### config.mk
export PLATFORM = asap7
export DESIGN_NAME = seq_divider
export DESIGN_NICKNAME = d
export VERILOG_FILES = /design/src/rtl/seq_divider.sv
export SDC_FILE = /design/constraint.sdc
export NUM_CORES = 1
export LEC_CHECK = 0
export ABC_AREA = 1
export BUFFER_PORTS_ARGS = -buffer_cell BUFx2_ASAP7_75t_R
export CAP_MARGIN = 20
export CORE_UTILIZATION = 50
export CORNER = TC
export CTS_BUF_LIST = BUFx8_ASAP7_75t_R BUFx16f_ASAP7_75t_R
export DETAILED_ROUTE_END_ITERATION = 10
export MAX_ROUTING_LAYER = M5
export PLACE_DENSITY = 0.76
export SLEW_MARGIN = 20
export SYNTH_ARGS = -nofsm -noshare
export SYNTH_HDL_FRONTEND = slang
export SYNTH_SLANG_ARGS = --single-unit
### constraint.sdc
# times in ps, capacitances in fF
create_clock -name clk_i -period 990 [get_ports clk_i]
set_clock_uncertainty 15 [all_clocks]
set_input_delay 148.5 -clock clk_i [delete_from_list [all_inputs] [get_ports clk_i]]
set_output_delay 148.5 -clock clk_i [all_outputs]
set_load 2 [all_outputs]
### src/rtl/seq_divider.sv
// Iterative restoring divider: one quotient bit per cycle, sign-magnitude pre/post fixup.
// Serves DIV/DIVU/REM/REMU; fixed WIDTH+1 cycle latency from the start edge to done.
module seq_divider #(
    parameter int WIDTH = 64
) (
    input  logic             clk_i,
    input  logic             reset_i,
    input  logic             start_i,
    input  logic             is_signed_i,
    input  logic [WIDTH-1:0] dividend_i,
    input  logic [WIDTH-1:0] divisor_i,
    output logic             busy_o,
    output logic             done_o,
    output logic [WIDTH-1:0] quotient_o,
    output logic [WIDTH-1:0] remainder_o,
    output logic             div_by_zero_o
);

    localparam int CW = $clog2(WIDTH);

    typedef enum logic [1:0] {IDLE, CALC, FIX} state_t;

    state_t           state_q, state_d;
    logic [CW-1:0]    cnt_q, cnt_d;
    logic [WIDTH-1:0] rem_q, rem_d;
    logic [WIDTH-1:0] q_q, q_d;
    logic [WIDTH-1:0] dvsr_q, dvsr_d;
    logic             qneg_q, qneg_d;
    logic             rneg_q, rneg_d;
    logic             dz_q, dz_d;
    logic             ovf_q, ovf_d;
    logic [WIDTH-1:0] quot_q, quot_d;
    logic [WIDTH-1:0] remo_q, remo_d;
    logic             dbz_q, dbz_d;
    logic             done_q, done_d;

    logic             a_neg, b_neg;
    logic [WIDTH:0]   shifted;
    logic [WIDTH-1:0] trial;
    logic             borrow;

    assign a_neg   = is_signed_i & dividend_i[WIDTH-1];
    assign b_neg   = is_signed_i & divisor_i[WIDTH-1];

    // rem < divisor always holds, so a non-borrowing difference fits in WIDTH bits
    assign shifted = {rem_q, q_q[WIDTH-1]};
    assign borrow  = shifted < {1'b0, dvsr_q};
    assign trial   = shifted[WIDTH-1:0] - dvsr_q;

    always_ff @(posedge clk_i or posedge reset_i) begin
        if (reset_i) state_q <= IDLE;
        else         state_q <= state_d;
    end

    always_comb begin
        state_d = state_q;
        case (state_q)
            IDLE:    if (start_i) state_d = CALC;
            CALC:    if (cnt_q == CW'(WIDTH - 1)) state_d = FIX;
            FIX:     state_d = IDLE;
            default: state_d = IDLE;
        endcase
    end

    always_comb begin
        busy_o = (state_q != IDLE);
    end

    always_comb begin
        cnt_d  = cnt_q;
        rem_d  = rem_q;
        q_d    = q_q;
        dvsr_d = dvsr_q;
        qneg_d = qneg_q;
        rneg_d = rneg_q;
        dz_d   = dz_q;
        ovf_d  = ovf_q;
        quot_d = quot_q;
        remo_d = remo_q;
        dbz_d  = dbz_q;
        done_d = 1'b0;
        case (state_q)
            IDLE: if (start_i) begin
                qneg_d = is_signed_i & (dividend_i[WIDTH-1] ^ divisor_i[WIDTH-1]);
                rneg_d = a_neg;
                q_d    = a_neg ? -dividend_i : dividend_i;
                dvsr_d = b_neg ? -divisor_i : divisor_i;
                dz_d   = (divisor_i == '0);
                ovf_d  = is_signed_i && (dividend_i == {1'b1, {(WIDTH-1){1'b0}}})
                         && (divisor_i == '1);
                rem_d  = '0;
                cnt_d  = '0;
            end
            CALC: begin
                rem_d = borrow ? shifted[WIDTH-1:0] : trial;
                q_d   = {q_q[WIDTH-2:0], ~borrow};
                cnt_d = cnt_q + 1'b1;
            end
            FIX: begin
                // with a zero divisor the shifted-out remainder is |dividend|, so the
                // normal sign fixup already restores the captured dividend
                if (dz_q)       quot_d = '1;
                else if (ovf_q) quot_d = {1'b1, {(WIDTH-1){1'b0}}};
                else            quot_d = qneg_q ? -q_q : q_q;
                remo_d = ovf_q ? '0 : (rneg_q ? -rem_q : rem_q);
                dbz_d  = dz_q;
                done_d = 1'b1;
            end
            default: ;
        endcase
    end

    always_ff @(posedge clk_i or posedge reset_i) begin
        if (reset_i) begin
            cnt_q  <= '0;
            rem_q  <= '0;
            q_q    <= '0;
            dvsr_q <= '0;
            qneg_q <= 1'b0;
            rneg_q <= 1'b0;
            dz_q   <= 1'b0;
            ovf_q  <= 1'b0;
            quot_q <= '0;
            remo_q <= '0;
            dbz_q  <= 1'b0;
            done_q <= 1'b0;
        end else begin
            cnt_q  <= cnt_d;
            rem_q  <= rem_d;
            q_q    <= q_d;
            dvsr_q <= dvsr_d;
            qneg_q <= qneg_d;
            rneg_q <= rneg_d;
            dz_q   <= dz_d;
            ovf_q  <= ovf_d;
            quot_q <= quot_d;
            remo_q <= remo_d;
            dbz_q  <= dbz_d;
            done_q <= done_d;
        end
    end

    assign done_o        = done_q;
    assign quotient_o    = quot_q;
    assign remainder_o   = remo_q;
    assign div_by_zero_o = dbz_q;

endmodule

After elaboration in Yosys (flattened, before gate mapping)

Index checks and enable logic that the tools add are counted.
Widths: inputs -> output; s select.

Bits in registers: 334
Bits of input ports: 132

$add $sub $neg: 6
Magnitude comparators: 1
Eq/ne operators: 7
Mux-type cells: 18
Bitwise gates (word level): 5
Reductions and logical operators: 9

Operators with widths:

| cell                 | number |
|---|---|
| $mux 64              | 10 |
| $neg 64->64          | 4 |
| $pmux 64 s2          | 2 |
| $eq 64x64->1 const B | 2 |
| $lt 65x64->1         | 1 |
| $logic_not 64->1     | 1 |
| $sub 64x64->64       | 1 |
| $pmux 6 s2           | 1 |
| $add 6x1->6 const B  | 1 |
| $eq 6x6->1 const B   | 1 |
| $mux 6               | 1 |
| $reduce_and 2->1     | 3 |
| $mux 2               | 2 |
| $ne 2x2->1 const B   | 2 |
| $pmux 2 s2           | 1 |
| $reduce_bool 2->1    | 2 |
| $and 1x1->1          | 3 |
| $eq 2x1->1 const B   | 1 |
| $eq 2x2->1 const B   | 1 |
| $logic_and 1x1->1    | 2 |
| $logic_not 2->1      | 1 |
| $mux 1               | 1 |
| $not 1->1            | 1 |
| $xor 1x1->1          | 1 |

Longest topological paths before layout

Gate-level depths: netlist of run 1.

Depth in word-level cells: 4
Gate-level depth with buffers: 17
Depth with buffers taken out: 15

Worst setup path before layout of run 1

No wires, ideal clock.

Kind: input-to-reg
From: input divisor_i[2]
To: register dvsr_q[45]
Setup time: 19.2 ps
Data arrival time: 417.7 ps
Path slack: 538.1 ps
Cell stages on the path: 10
Buffers on the path: 0
Cell sequence: INVx1 -> AND3x1 -> AND4x1 -> NAND3x1 -> NOR3x1 -> NAND2x1 -> NOR2x1 -> NOR2x1 -> XOR2x2 -> AO21x1

Word-level cells in the longest chain between the ends: 2

Ends and longest elaborated chain:

| element              | line | RTL |
|---|---|---|
| from (decl)          | 11   | `input logic [WIDTH-1:0] divisor_i,` |
| $neg 64->64          | 87   | `dvsr_d = b_neg ? -divisor_i : divisor_i;` |
| $mux 64              | 87   |  |
| to (signal assigned) | 131  | `dvsr_q <= dvsr_d;` |
| to (decl)            | 27   | `logic [WIDTH-1:0] dvsr_q, dvsr_d;` |

Every way passes these cells.
A chain may end at the register's enable or synchronous reset.

Final worst setup path of run 1

From: register state_q[0]
To: register quot_q[33], in the netlist quotient_o[33]

Word-level cells in the longest chain between the ends: 1

Ends and longest elaborated chain:

| element                | line | RTL |
|---|---|---|
| from (decl)            | 23   | `state_t state_q, state_d;` |
| from (signal assigned) | 52   | `else state_q <= state_d;` |
| $eq 2x2->1             | 82   | `case (state_q)` |
| to (signal assigned)   | 136  | `quot_q <= quot_d;` |
| to (decl)              | 32   | `logic [WIDTH-1:0] quot_q, quot_d;` |

Every way passes these cells.

==> results of run 1 <==
## how the worst min path moves through the flow
stage                           startpoint                          end  depth (start not counted)
6_report        quotient_o[30]$_DFFE_PP0P_   quotient_o[30]$_DFFE_PP0P_                          1
5_1_grt         quotient_o[15]$_DFFE_PP0P_   quotient_o[15]$_DFFE_PP0P_                          1
4_1_cts         quotient_o[24]$_DFFE_PP0P_   quotient_o[24]$_DFFE_PP0P_                          1
3_5_place_dp    quotient_o[26]$_DFFE_PP0P_   quotient_o[26]$_DFFE_PP0P_                          1
3_3_place_gp    quotient_o[29]$_DFFE_PP0P_   quotient_o[29]$_DFFE_PP0P_                          1
2_1_floorplan  remainder_o[50]$_DFFE_PP0P_  remainder_o[50]$_DFFE_PP0P_                          1
## metrics by stage
| stage | instance area [sq um] | setup slack (ps) | utilization, % |
|---|---|---|---|
| after floorplan | 471 | 371 | - |
| after global placement | 485 | 398 | 53.7 |
| after detailed placement | 485 | 393 | 53.7 |
| after CTS | 494 | 428 | 54.7 |
| after global routing | 495 | 402 | 54.8 |
| final | 495 | 417 | 54.8 |
## flip-flops by register name (all words and copies together), names as in the netlist
signal and flops:
cnt_q 6, div_by_zero_o 1, done_o 1, dvsr_q 64, dz_q 1, ovf_q 1
q_q 64, qneg_q 1, quotient_o 64, rem_q 64, remainder_o 64, rneg_q 1
state_q 2
## cell usage after synthesis (all sizes together) (6+ instances only)
cell / n / area (sq um)
AND2: 216 / 19.2
AND3: 147 / 12.9
AND4: 39 / 3.98
AND5: 25 / 2.92
AO21: 358 / 31.3
AO22: 41 / 5.38
AO32: 6 / 0.700
AOI21: 208 / 24.3
AOI22: 43 / 6.27
BUF: 177 / 15.7
DFFASRHQN: 334 / 127
INV: 567 / 25.2
NAND2: 297 / 26.9
NAND3: 41 / 6.71
NOR2: 405 / 36.5
NOR3: 31 / 4.97
OA21: 82 / 8.37
OAI21: 337 / 39.3
OAI22: 39 / 5.69
OR2: 20 / 1.75
OR3: 38 / 3.32
OR4: 8 / 0.816
OR5: 9 / 1.05
XNOR2: 95 / 15.4
XOR2: 183 / 29.4
## power groups by stage
stage / Clock (mW) / Combinational, mW / Sequential (mW)
floorplan: 0 / 2.12 / 0.708
global placement: 0 / 2.26 / 0.816
detailed placement: 0 / 2.28 / 0.819
CTS: 0.312 / 2.28 / 0.810
global route: 0.323 / 2.39 / 0.826
finish: 0.309 / 2.30 / 0.817
## placed cells by master, fill, tap and decap left out, types with 9 or more instances in the layout
master,instances
INVx1_ASAP7_75t_R,538
OA21x2_ASAP7_75t_R,82
OR3x1_ASAP7_75t_R,38
NAND3x1_ASAP7_75t_R,40
AO22x1_ASAP7_75t_R,41
AND3x1_ASAP7_75t_R,145
TIEHIx1_ASAP7_75t_R,334
NAND2x1_ASAP7_75t_R,281
OR5x1_ASAP7_75t_R,9
DFFASRHQNx1_ASAP7_75t_R,334
XNOR2x2_ASAP7_75t_R,87
BUFx2_ASAP7_75t_R,262
NAND2x2_ASAP7_75t_R,16
OAI22x1_ASAP7_75t_R,39
AND5x1_ASAP7_75t_R,25
BUFx3_ASAP7_75t_R,19
NOR3x1_ASAP7_75t_R,31
XOR2x2_ASAP7_75t_R,182
OAI21x1_ASAP7_75t_R,337
AND2x2_ASAP7_75t_R,210
AND4x1_ASAP7_75t_R,39
INVx2_ASAP7_75t_R,28
AOI21x1_ASAP7_75t_R,208
NOR2x2_ASAP7_75t_R,19
AOI22x1_ASAP7_75t_R,43
BUFx16f_ASAP7_75t_R,18
OR2x2_ASAP7_75t_R,20
AO21x1_ASAP7_75t_R,355
NOR2x1_ASAP7_75t_R,386
## cell type report
cell class	count	area, sq um
flip-flops and latches	334	127
clock buffers	26	7.17
repair buffers	289	22.6
tie cells	334	14.6
fillers	4935	408
well taps	278	8.11
inverters	567	25.4
clock inverters	12	1.47
multi-input cells	2680	289
## cells by family (layout without fill, tap and decap cells)
family	count (synthesis)	count (layout)	synth area share, %
other	1	334	0.00959
xor gates and xnor gates	278	278	9.80
and+or+nand+nor	1276	1276	26.5
AOI/OAI and AO/OA	1120	1120	26.8
DFF	334	334	27.7
buffers and inverters	744	894	8.95
adders and majority gates	6	6	0.189
## per-layer routing
metal | share of wire (%) | global-route usage [%] | wire [um] | up-vias
M1 | - | - | - | 12855
M6 | 0 | - | 0 | 0
M5 | 2.9 | 2.31 | 340 | 0
M7 | 0 | - | 0 | -
M3 | 45 | 25.1 | 5330 | 2547
M2 | 38 | 34.0 | 4500 | 19061
M4 | 13 | 3.61 | 1560 | 227
==> flow_summary.html, run 1 <==
<table>
<tr><th>Metric</th><th>Value</th></tr>
<tr><th colspan="2">Placed design</th></tr>
<tr><td>Count of input and output buffers</td><td>about 260</td></tr>
<tr><td>Dpl hpwl</td><td>between 9000 and 10000 um</td></tr>
<tr><td>RD Place Congestion</td><td>~0.73</td></tr>
<tr><td>Number of instances in the placed design</td><td>4480</td></tr>
<tr><th colspan="2">CTS</th></tr>
<tr><td>Clock transition at path regs</td><td>~17 ps</td></tr>
<tr><td>Number of buffers created by CTS</td><td>21</td></tr>
<tr><td>Clock latency reported for the late side of the worst-skew pair</td><td>roughly 96 ps</td></tr>
<tr><td>Buffer depth of the longest clock path</td><td>3</td></tr>
<tr><td>Num Clock Sinks</td><td>around 330</td></tr>
<tr><td>Total of cells resized after clock tree synthesis</td><td>0</td></tr>
<tr><td>Cell chosen for the clock root</td><td>BUFx8_ASAP7_75t_R</td></tr>
<tr><td>Number of buffers added to fix hold violations after cts</td><td>0</td></tr>
<tr><td>Clock tree from TritonCTS</td><td>built</td></tr>
<tr><td>Post-CTS setup-driven buffer insertion count</td><td>0</td></tr>
<tr><td>Number of H-tree levels</td><td>1</td></tr>
<tr><th colspan="2">Timing</th></tr>
<tr><td>Final setup fails</td><td>0</td></tr>
<tr><td>Final hold violation count</td><td>0</td></tr>
<tr><td>Achievable Freq</td><td>about 1700 MHz</td></tr>
<tr><td>RSZ-0062 raised after global routing</td><td>no</td></tr>
<tr><td>Total negative setup slack</td><td>0 ps</td></tr>
<tr><td>Final hold slack</td><td>approximately 43 ps</td></tr>
<tr><td>Fin crit share</td><td>between 50% and 60%</td></tr>
<tr><td>Final-report max-slew violation count</td><td>0</td></tr>
<tr><td>Post-layout min period</td><td>573 ps</td></tr>
<tr><td>Worst-margin pin slew</td><td>254 ps</td></tr>
<tr><td>Max transition margin</td><td>approximately 21%</td></tr>
<tr><th colspan="2">Worst setup path</th></tr>
<tr><td>Stages on worst setup path</td><td>5</td></tr>
<tr><td>Stage delay of the slowest cell on the critical path</td><td>between 100 and 150 ps</td></tr>
<tr><td>Crit start category</td><td>flip-flop</td></tr>
<tr><td>Cell with the biggest individual delay on the critical path</td><td>INVx2_ASAP7_75t_R</td></tr>
<tr><td>Startpoint-to-endpoint class of the critical path</td><td>flip-flop to flip-flop</td></tr>
<tr><td>Capturing instance or port of the critical path</td><td>quotient_o[33]$_DFFE_PP0P_</td></tr>
<tr><td>Maximum fanout count along the critical path</td><td>about 60</td></tr>
<tr><td>Data arrival, critical path</td><td>between 600 and 700 ps</td></tr>
<tr><td>Worst reg2reg setup slack</td><td>about 420 ps</td></tr>
<tr><td>Number of buffer and inverter instances along the worst setup path</td><td>3</td></tr>
<tr><td>Reg2Reg Depth</td><td>5</td></tr>
<tr><td>Required time of the critical path</td><td>~1100 ps</td></tr>
<tr><td>Type of element capturing the critical path</td><td>flip-flop</td></tr>
<tr><td>Cell type group with the largest total delay on the critical path</td><td>buffers and inverters</td></tr>
<tr><td>Beginning of the critical path</td><td>state_q[0]$_DFFE_PP0P_</td></tr>
<tr><td>Crit-path cells</td><td>INVx2, NOR2x1, INVx3, BUFx3, AOI22x1</td></tr>
<tr><td>Origin of the critical flop-to-flop path</td><td>state_q[0]$_DFFE_PP0P_</td></tr>
<tr><td>Worst reg2reg path endpoint</td><td>quotient_o[33]$_DFFE_PP0P_</td></tr>
<tr><th colspan="2">Floorplan</th></tr>
<tr><td>Area of the die</td><td>between 1000 and 1500 sq um</td></tr>
<tr><td>Number of standard-cell rows in the floorplan</td><td>around 110</td></tr>
<tr><td>Number of placed I/O pins</td><td>about 260</td></tr>
<tr><td>Die Wd</td><td>32.2 um</td></tr>
<tr><td>Floorplan die height</td><td>~32 um</td></tr>
<tr><td>Area of the core</td><td>around 900 sq um</td></tr>
<tr><td>Effective utilization at floorplan</td><td>50.5%</td></tr>
<tr><th colspan="2">Min path</th></tr>
<tr><td>Class of the tightest hold or removal check</td><td>flip-flop to flip-flop</td></tr>
<tr><th colspan="2">Power</th></tr>
<tr><td>Proportion of power drawn by combinational gates</td><td>between 60% and 70%</td></tr>
<tr><td>Switching power summed over all nets</td><td>about 1.7 mW</td></tr>
<tr><td>Switching fraction of total power</td><td>between 40% and 50%</td></tr>
<tr><td>Peak supply drop</td><td>2690 uV</td></tr>
<tr><td>Internal power</td><td>roughly 1.7 mW</td></tr>
<tr><td>Clock share of power</td><td>9.0%</td></tr>
<tr><td>Post-layout total power</td><td>~3.4 mW</td></tr>
<tr><td>Power per unit of standard cell area</td><td>just under 7000 nW/um^2</td></tr>
<tr><td>Portion of total power attributed to sequential cells</td><td>between 20% and 30%</td></tr>
<tr><td>Leakage component of the power</td><td>332 nW</td></tr>
<tr><th colspan="2">Final layout</th></tr>
<tr><td>Fraction of layout cells with a size suffix above 1</td><td>23.4%</td></tr>
<tr><td>Area growth from synthesis to final layout</td><td>8.42%</td></tr>
<tr><td>Nets</td><td>4360</td></tr>
<tr><td>Non-filler cells, final</td><td>~4500</td></tr>
<tr><td>Count of antenna diodes in the layout</td><td>0</td></tr>
<tr><th colspan="2">Global routing</th></tr>
<tr><td>Pin count of the biggest net entering global routing</td><td>117</td></tr>
<tr><td>Overall Global Routing Usage</td><td>approximately 17%</td></tr>
<tr><td>First-pass GRT wire length</td><td>roughly 17000 um</td></tr>
<tr><td>Via count of the first global-routing pass</td><td>roughly 30000</td></tr>
<tr><td>Remaining global-route overflow</td><td>0</td></tr>
<tr><th colspan="2">Yosys</th></tr>
<tr><td>Sequential-to-total area share from yosys stat</td><td>27.7%</td></tr>
<tr><td>Register bit count reported by yosys</td><td>approximately 330</td></tr>
<tr><td>Netlist cell types</td><td>46</td></tr>
<tr><td>Most frequently used flop master after synthesis</td><td>DFFASRHQNx1_ASAP7_75t_R</td></tr>
<tr><td>Count of mapped cells out of synthesis</td><td>about 3800</td></tr>
<tr><td>Post-Syn Area per Cell</td><td>between 0.1 and 0.15 sq um</td></tr>
<tr><td>Syn. warnings</td><td>1</td></tr>
<tr><td>Async set-reset flop share out of synthesis</td><td>100%</td></tr>
<tr><td>Cell Area, Synth</td><td>456 sq um</td></tr>
<tr><th colspan="2">Flow run</th></tr>
<tr><td>Number of violations of the max-capacitance limit</td><td>0</td></tr>
<tr><th colspan="2">Route</th></tr>
<tr><td>Via total after detailed routing</td><td>around 35000</td></tr>
<tr><td>Number of routed nets with antenna violations</td><td>0</td></tr>
<tr><td>Ratio of routed vias to standard cells</td><td>7.67</td></tr>
<tr><td>DRC violations left</td><td>0</td></tr>
<tr><td>Post-DR wirelength/cell</td><td>between 2 and 3 um</td></tr>
<tr><td>Drt first pass iters</td><td>4</td></tr>
<tr><td>Violation count after the first detailed-routing iteration</td><td>between 700 and 800</td></tr>
<tr><td>Total Routed Length</td><td>between 10000 and 15000 um</td></tr>
<tr><th colspan="2">Outcome</th></tr>
<tr><td>Outcome</td><td>complete, no violations</td></tr>
</table>
(Power assumes the default switching activity.)
==> inputs of run 2 (changes only) <==
==> constraint.sdc (replaced) <==
# times in ps, capacitances in fF
create_clock -name clk_i -period 520 [get_ports clk_i]
set_clock_uncertainty 15 [all_clocks]
set_input_delay 78 -clock clk_i [delete_from_list [all_inputs] [get_ports clk_i]]
set_output_delay 78 -clock clk_i [all_outputs]
set_load 2 [all_outputs]
==> run 2 against run 1 <==
Cell count grew 1.5%; register-to-register slack lost 370 ps; non-clock buffer count is 68 higher; critical path type unchanged.
==> flow_summary.html, run 2 (synthesis results as in run 1) <==
<table>
<tr><th>Metric</th><th>Value</th></tr>
<tr><th colspan="2">Global routing</th></tr>
<tr><td>Pin count of the biggest net entering global routing</td><td>about 150</td></tr>
<tr><td>Remaining global-route overflow</td><td>0</td></tr>
<tr><td>First-pass GRT wire length</td><td>~18000 um</td></tr>
<tr><td>Via count of the first global-routing pass</td><td>approximately 31000</td></tr>
<tr><td>Overall Global Routing Usage</td><td>between 15 and 20%</td></tr>
<tr><th colspan="2">Timing</th></tr>
<tr><td>Final hold violation count</td><td>0</td></tr>
<tr><td>Post-layout min period</td><td>between 400 and 500 ps</td></tr>
<tr><td>Final setup fails</td><td>0</td></tr>
<tr><td>Smallest setup slack after layout</td><td>~48 ps</td></tr>
<tr><td>Final-report max-slew violation count</td><td>0</td></tr>
<tr><td>Worst-margin pin slew</td><td>~240 ps</td></tr>
<tr><td>Total negative setup slack</td><td>0 ps</td></tr>
<tr><td>Achievable Freq</td><td>between 2000 and 2500 MHz</td></tr>
<tr><td>Max transition margin</td><td>26.2%</td></tr>
<tr><td>RSZ-0062 raised after global routing</td><td>no</td></tr>
<tr><td>Fin crit share</td><td>roughly 90%</td></tr>
<tr><td>Final hold slack</td><td>about 5.5 ps</td></tr>
<tr><th colspan="2">Power</th></tr>
<tr><td>Switching fraction of total power</td><td>49.8%</td></tr>
<tr><td>Clock share of power</td><td>under 10%</td></tr>
<tr><td>Proportion of power drawn by combinational gates</td><td>between 60% and 70%</td></tr>
<tr><td>Leakage component of the power</td><td>about 340 nW</td></tr>
<tr><td>Switching power summed over all nets</td><td>3.31 mW</td></tr>
<tr><td>Portion of total power attributed to sequential cells</td><td>between 20% and 30%</td></tr>
<tr><td>Internal power</td><td>approximately 3.3 mW</td></tr>
<tr><td>Post-layout total power</td><td>approximately 6.6 mW</td></tr>
<tr><td>Power per unit of standard cell area</td><td>between 10000 and 15000 nW/um^2</td></tr>
<tr><td>Peak supply drop</td><td>5520 uV</td></tr>
<tr><th colspan="2">Placed design</th></tr>
<tr><td>Pre-CTS setup slack</td><td>between 60 and 70 ps</td></tr>
<tr><td>RD Place Congestion</td><td>roughly 0.8</td></tr>
<tr><td>Post-detailed-placement cell area</td><td>approximately 490 sq um</td></tr>
<tr><td>Dpl hpwl</td><td>9920 um</td></tr>
<tr><td>Count of input and output buffers</td><td>between 200 and 300</td></tr>
<tr><th colspan="2">Worst setup path</th></tr>
<tr><td>Data arrival, critical path</td><td>533 ps</td></tr>
<tr><td>Maximum fanout count along the critical path</td><td>15</td></tr>
<tr><td>Worst reg2reg setup slack</td><td>48 ps</td></tr>
<tr><td>Crit start category</td><td>flip-flop</td></tr>
<tr><td>Startpoint-to-endpoint class of the critical path</td><td>flip-flop to flip-flop</td></tr>
<tr><td>Type of element capturing the critical path</td><td>flip-flop</td></tr>
<tr><td>Required time of the critical path</td><td>~580 ps</td></tr>
<tr><th colspan="2">Floorplan</th></tr>
<tr><td>Number of standard-cell rows in the floorplan</td><td>about 110</td></tr>
<tr><td>Floorplan die height</td><td>between 30 and 40 um</td></tr>
<tr><td>Die Wd</td><td>about 32 um</td></tr>
<tr><td>Effective utilization at floorplan</td><td>between 50% and 60%</td></tr>
<tr><td>Number of placed I/O pins</td><td>between 200 and 300</td></tr>
<tr><td>Area of the core</td><td>approximately 900 sq um</td></tr>
<tr><td>Area of the die</td><td>1040 sq um</td></tr>
<tr><th colspan="2">CTS</th></tr>
<tr><td>Buffer depth of the longest clock path</td><td>3</td></tr>
<tr><td>Clock latency reported for the late side of the worst-skew pair</td><td>101 ps</td></tr>
<tr><td>Number of H-tree levels</td><td>1</td></tr>
<tr><td>Total of cells resized after clock tree synthesis</td><td>0</td></tr>
<tr><td>Clock tree from TritonCTS</td><td>built</td></tr>
<tr><td>Number of buffers added to fix hold violations after cts</td><td>9</td></tr>
<tr><td>Cell chosen for the clock root</td><td>BUFx8_ASAP7_75t_R</td></tr>
<tr><td>Num Clock Sinks</td><td>334</td></tr>
<tr><td>Clock transition at path regs</td><td>approximately 19 ps</td></tr>
<tr><td>Post-CTS setup-driven buffer insertion count</td><td>0</td></tr>
<tr><td>Number of buffers created by CTS</td><td>22</td></tr>
<tr><th colspan="2">Route</th></tr>
<tr><td>Drt first pass iters</td><td>4</td></tr>
<tr><td>Violation count after the first detailed-routing iteration</td><td>slightly below 900</td></tr>
<tr><td>Via total after detailed routing</td><td>35432</td></tr>
<tr><td>Total Routed Length</td><td>around 12000 um</td></tr>
<tr><td>Ratio of routed vias to standard cells</td><td>about 7.7</td></tr>
<tr><td>Post-DR wirelength/cell</td><td>between 2 and 3 um</td></tr>
<tr><td>Number of routed nets with antenna violations</td><td>0</td></tr>
<tr><td>DRC violations left</td><td>0</td></tr>
<tr><th colspan="2">Final layout</th></tr>
<tr><td>Most used cells in the layout excluding fill and tap cells</td><td>INVx1_ASAP7_75t_R (538), NOR2x1_ASAP7_75t_R (386), AO21x1_ASAP7_75t_R (355), OAI21x1_ASAP7_75t_R (337)</td></tr>
<tr><td>Final non-filler cell area</td><td>around 500 sq um</td></tr>
<tr><td>Nets</td><td>4429</td></tr>
<tr><td>Area growth from synthesis to final layout</td><td>9.83%</td></tr>
<tr><td>Commonest non-fill, non-tap cell in the layout</td><td>INVx1_ASAP7_75t_R</td></tr>
<tr><td>Count of antenna diodes in the layout</td><td>0</td></tr>
<tr><td>Fraction of layout cells with a size suffix above 1</td><td>about a quarter</td></tr>
<tr><th colspan="2">Flow run</th></tr>
<tr><td>Number of violations of the max-capacitance limit</td><td>0</td></tr>
<tr><th colspan="2">Outcome</th></tr>
<tr><td>Outcome</td><td>complete, no violations</td></tr>
<tr><th colspan="2">Min path</th></tr>
<tr><td>Class of the tightest hold or removal check</td><td>input port to flip-flop</td></tr>
</table>
run 2: changes by cell type in the layout (fill, tap and decap cells not counted), moves of 2 or more:
cell                previous run  this run
BUFx6f_ASAP7_75t_R             5        17
BUFx8_ASAP7_75t_R              8         3
INVx8_ASAP7_75t_R              2         0
INVx4_ASAP7_75t_R              2         6
BUFx3_ASAP7_75t_R             19        67
INVx5_ASAP7_75t_R              0         3
INVx3_ASAP7_75t_R              6         4
BUFx2_ASAP7_75t_R            262       271
run 2: path summary, 6_finish.rpt:
path | from | endpoint | cells past startpoint
max in group asynchronous | reset_i | rem_q[5]$_DFFE_PP0P_ | 6
worst max-delay path | rem_q[39]$_DFFE_PP0P_ | rem_q[3]$_DFFE_PP0P_ | 14
min in group asynchronous | reset_i | remainder_o[53]$_DFFE_PP0P_ | 4
worst min register to register | quotient_o[24]$_DFFE_PP0P_ | quotient_o[24]$_DFFE_PP0P_ | 1
worst min-delay path | divisor_i[63] | dvsr_q[63]$_DFFE_PP0P_ | 3
worst max register to register | rem_q[39]$_DFFE_PP0P_ | rem_q[3]$_DFFE_PP0P_ | 14
run 2: power groups by stage:
stage	combinational (mW)	sequential [mW]	clock, mW
CTS	4.52	1.47	0.599
global placement	4.47	1.48	0
finish	4.56	1.48	0.595
detailed placement	4.50	1.49	0
global route	4.73	1.50	0.622
floorplan	4.04	1.35	0
run 2: per-stage QoR:
step | instances | utilization, %
finish | 4589 | 55.5
floorplan | 4092 | -
global route | 4589 | 55.5
detailed placement | 4540 | 54.4
CTS | 4588 | 55.4
global placement | 4538 | 54.4
run 2: worst max-delay path, cell delays in order (launching register included):
cell and delay [ps]:
DFFASRHQNx1_ASAP7_75t_R 90, XNOR2x1_ASAP7_75t_R 43, AO21x1_ASAP7_75t_R 39, INVx1_ASAP7_75t_R 17, OAI21x1_ASAP7_75t_R 15, AOI21x1_ASAP7_75t_R 21
OAI21x1_ASAP7_75t_R 21, NAND2x1_ASAP7_75t_R 17, NAND2x1_ASAP7_75t_R 12, AOI21x1_ASAP7_75t_R 34, BUFx6f_ASAP7_75t_R 32, BUFx6f_ASAP7_75t_R 23
BUFx6f_ASAP7_75t_R 28, OAI21x1_ASAP7_75t_R 15, OAI22x1_ASAP7_75t_R 17
run 2: cell type report:
type / instances / area (sq um)
Timing Repair Buffer: 357 / 28.7
Tap cell: 278 / 8.11
Fill cell: 4986 / 402
Inverter: 567 / 25.4
Clock buffer: 22 / 6.62
Sequential cell: 334 / 127
Clock inverter: 17 / 2.22
Tie cell: 334 / 14.6
Multi-Input combinational cell: 2680 / 289
run 2: routing by layer:
layer	wire length (um)	vias up	global-route usage, %	part of all wire, %
M7	0	-	-	0
M3	5690	2588	27.0	47
M5	331	0	2.28	2.7
M2	4540	19625	35.0	37
M1	-	12988	-	-
M4	1600	231	3.13	13
M6	0	0	-	0
==> inputs of run 3 (changes only) <==
--- a/config.mk
+++ b/config.mk
@@ -8,6 +8,7 @@
 export ABC_AREA = 1
 export BUFFER_PORTS_ARGS = -buffer_cell BUFx2_ASAP7_75t_R
 export CAP_MARGIN = 20
+export CORE_MARGIN = 0.5
 export CORE_UTILIZATION = 50
 export CORNER = TC
 export CTS_BUF_LIST = BUFx8_ASAP7_75t_R BUFx16f_ASAP7_75t_R
==> run 3 against run 2 <==
Final area fell by 0.45%; via count shrank 0.60%; sequential power about the same; first-iteration DRC count shrank 3.3%; worst hold slack worse by 2.2 ps; clock power rose by 4.4%; maximum frequency decreased by 2.1%; utilization fell by 0.25 points; cell count decreased by 0.57%; largest power group unchanged.
==> flow_summary.html, run 3 (synthesis results as in run 1) <==
<table>
<tr><th>Metric</th><th>Value</th></tr>
<tr><th colspan="2">Floorplan</th></tr>
<tr><td>Area of the die</td><td>approximately 1000 sq um</td></tr>
<tr><td>Die Wd</td><td>approximately 31 um</td></tr>
<tr><td>Number of standard-cell rows in the floorplan</td><td>111</td></tr>
<tr><td>Effective utilization at floorplan</td><td>about half</td></tr>
<tr><td>Number of placed I/O pins</td><td>263</td></tr>
<tr><td>Area of the core</td><td>between 900 and 1000 sq um</td></tr>
<tr><td>Floorplan die height</td><td>around 31 um</td></tr>
<tr><th colspan="2">Global routing</th></tr>
<tr><td>Pin count of the biggest net entering global routing</td><td>approximately 120</td></tr>
<tr><td>First-pass GRT wire length</td><td>17600 um</td></tr>
<tr><td>Overall Global Routing Usage</td><td>a little under a fifth</td></tr>
<tr><td>Remaining global-route overflow</td><td>0</td></tr>
<tr><td>Via count of the first global-routing pass</td><td>30790</td></tr>
<tr><th colspan="2">Worst setup path</th></tr>
<tr><td>Cell with the most instances on the worst path</td><td>OAI21x1_ASAP7_75t_R</td></tr>
<tr><td>Maximum fanout count along the critical path</td><td>between 40 and 50</td></tr>
<tr><td>Data arrival, critical path</td><td>~540 ps</td></tr>
<tr><td>Cell with the biggest individual delay on the critical path</td><td>DFFASRHQNx1_ASAP7_75t_R</td></tr>
<tr><td>Startpoint-to-endpoint class of the critical path</td><td>flip-flop to flip-flop</td></tr>
<tr><td>Reg2Reg Depth</td><td>12</td></tr>
<tr><td>Type of element capturing the critical path</td><td>flip-flop</td></tr>
<tr><td>Number of buffer and inverter instances along the worst setup path</td><td>2</td></tr>
<tr><td>Crit start category</td><td>flip-flop</td></tr>
<tr><td>Cell type group with the largest total delay on the critical path</td><td>compound AO/OA/AOI/OAI gates</td></tr>
<tr><td>Stage delay of the slowest cell on the critical path</td><td>95 ps</td></tr>
<tr><td>Stages on worst setup path</td><td>12</td></tr>
<tr><td>Required time of the critical path</td><td>576 ps</td></tr>
<tr><td>Crit-path cells</td><td>XNOR2x1, AO21x1, INVx1, OAI21x1, AOI21x1, OAI21x1, NAND2x1, NAND2x1, AOI21x1, BUFx6f, NOR3x1, OAI21x1</td></tr>
<tr><th colspan="2">Min path</th></tr>
<tr><td>Class of the tightest hold or removal check</td><td>input port to flip-flop</td></tr>
<tr><td>Hold Path Stages</td><td>3</td></tr>
<tr><th colspan="2">Final layout</th></tr>
<tr><td>Nets</td><td>around 4400</td></tr>
<tr><td>Commonest non-fill, non-tap cell in the layout</td><td>INVx1_ASAP7_75t_R</td></tr>
<tr><td>Area growth from synthesis to final layout</td><td>9.34%</td></tr>
<tr><td>Count of antenna diodes in the layout</td><td>0</td></tr>
<tr><td>Most used cells in the layout excluding fill and tap cells</td><td>INVx1_ASAP7_75t_R (537), NOR2x1_ASAP7_75t_R (386), AO21x1_ASAP7_75t_R (355), OAI21x1_ASAP7_75t_R (337)</td></tr>
<tr><td>Final core utilization</td><td>55.2%</td></tr>
<tr><td>Fraction of layout cells with a size suffix above 1</td><td>between 20 and 25%</td></tr>
<tr><td>Filler cell count</td><td>just under 5000</td></tr>
<tr><td>Non-filler cells, final</td><td>between 4000 and 5000</td></tr>
<tr><th colspan="2">Route</th></tr>
<tr><td>Drt first pass iters</td><td>6</td></tr>
<tr><td>Ratio of routed vias to standard cells</td><td>about 7.7</td></tr>
<tr><td>Total Routed Length</td><td>between 10000 and 15000 um</td></tr>
<tr><td>Post-DR wirelength/cell</td><td>between 2 and 3 um</td></tr>
<tr><td>Via total after detailed routing</td><td>35220</td></tr>
<tr><td>DRC violations left</td><td>0</td></tr>
<tr><td>Violation count after the first detailed-routing iteration</td><td>around 860</td></tr>
<tr><td>Number of routed nets with antenna violations</td><td>0</td></tr>
<tr><th colspan="2">Timing</th></tr>
<tr><td>Post-layout min period</td><td>a little under 500 ps</td></tr>
<tr><td>Fin crit share</td><td>just over 90%</td></tr>
<tr><td>Final hold violation count</td><td>0</td></tr>
<tr><td>Max transition margin</td><td>14.9%</td></tr>
<tr><td>Final hold slack</td><td>3.22 ps</td></tr>
<tr><td>Achievable Freq</td><td>about 2100 MHz</td></tr>
<tr><td>Final setup fails</td><td>0</td></tr>
<tr><td>Final-report max-slew violation count</td><td>0</td></tr>
<tr><td>Total negative setup slack</td><td>0 ps</td></tr>
<tr><td>RSZ-0062 raised after global routing</td><td>no</td></tr>
<tr><td>Worst-margin pin slew</td><td>about 270 ps</td></tr>
<tr><td>Smallest setup slack after layout</td><td>roughly 38 ps</td></tr>
<tr><th colspan="2">Power</th></tr>
<tr><td>Power per unit of standard cell area</td><td>~13000 nW/um^2</td></tr>
<tr><td>Peak supply drop</td><td>approximately 6200 uV</td></tr>
<tr><td>Leakage component of the power</td><td>339 nW</td></tr>
<tr><th colspan="2">Placed design</th></tr>
<tr><td>Pre-CTS setup slack</td><td>76.4 ps</td></tr>
<tr><td>Number of instances in the placed design</td><td>4516</td></tr>
<tr><td>Count of input and output buffers</td><td>262</td></tr>
<tr><td>Dpl hpwl</td><td>approximately 9600 um</td></tr>
<tr><td>RD Place Congestion</td><td>a little under 0.8</td></tr>
<tr><th colspan="2">CTS</th></tr>
<tr><td>Clock tree from TritonCTS</td><td>built</td></tr>
<tr><td>Number of buffers created by CTS</td><td>22</td></tr>
<tr><td>Buffer depth of the longest clock path</td><td>3</td></tr>
<tr><td>Num Clock Sinks</td><td>between 300 and 400</td></tr>
<tr><td>Clock transition at path regs</td><td>roughly 22 ps</td></tr>
<tr><td>Cell chosen for the clock root</td><td>BUFx8_ASAP7_75t_R</td></tr>
<tr><td>Number of H-tree levels</td><td>1</td></tr>
<tr><td>Clock latency reported for the late side of the worst-skew pair</td><td>roughly 100 ps</td></tr>
<tr><td>Total of cells resized after clock tree synthesis</td><td>0</td></tr>
<tr><th colspan="2">Flow run</th></tr>
<tr><td>Number of violations of the max-capacitance limit</td><td>0</td></tr>
<tr><th colspan="2">Outcome</th></tr>
<tr><td>Outcome</td><td>complete, no violations</td></tr>
</table>
-- run 3: report_power, final --
group	switching [mW]	total [mW]	internal, mW
combinational	2.55	4.45	1.90
sequential	0.421	1.51	1.09
clock	0.304	0.621	0.316
total	3.28	6.59	3.31
-- run 3: layer usage --
metal | global-route usage [%] | up-vias | wire length (um)
M3 | 28.1 | 2588 | 5520
M4 | 3.75 | 257 | 1610
M7 | - | - | 0
M6 | - | 0 | 0
M1 | - | 12936 | -
M5 | 2.80 | 0 | 385
M2 | 36.3 | 19439 | 4330
-- run 3: tightest hold or removal path, stage by stage --
cell and delay (ps):
BUFx2_ASAP7_75t_R 18, XOR2x2_ASAP7_75t_R 26, OAI21x1_ASAP7_75t_R 9
-- run 3: final timing paths --
| kind | start | end | slack, ps |
|---|---|---|---|
| setup / recovery | rem_q[39]$_DFFE_PP0P_ | rem_q[56]$_DFFE_PP0P_ | 38 |
| hold / removal | divisor_i[58] | dvsr_q[58]$_DFFE_PP0P_ | 3 |
| setup reg to reg | rem_q[39]$_DFFE_PP0P_ | rem_q[56]$_DFFE_PP0P_ | 38 |
| hold reg to reg | quotient_o[28]$_DFFE_PP0P_ | quotient_o[28]$_DFFE_PP0P_ | 43 |
| max in group asynchronous | reset_i | remainder_o[5]$_DFFE_PP0P_ | 253 |
| min in group asynchronous | reset_i | remainder_o[60]$_DFFE_PP0P_ | 21 |
-- run 3: layout make-up --
| cell class | count | area [sq um] | share of cell area [%] |
|---|---|---|---|
| repair buffers | 330 | 26.3 | 5.28 |
| flip-flops and latches | 334 | 127 | 25.4 |
| inverters | 567 | 25.4 | 5.10 |
| clock inverters | 14 | 1.53 | 0.307 |
| multi-input cells | 2680 | 289 | 57.9 |
| well taps | 278 | 8.11 | 1.62 |
| tie cells | 334 | 14.6 | 2.93 |
| clock buffers | 26 | 7.46 | 1.50 |
-- run 3: metrics by stage --
step / power, mW / area (sq um)
final: 6.59 / 499
after global routing: 6.80 / 499
after CTS: 6.54 / 499
after detailed placement: 5.92 / 489
after global placement: 5.89 / 489
after floorplan: 5.39 / 471
-- run 3: timing repair --
action                     CTS  global route
hold buffers                 6             1
setup buffers                0             0
setup endpoints to repair    0             0
hold endpoints to repair     8             1
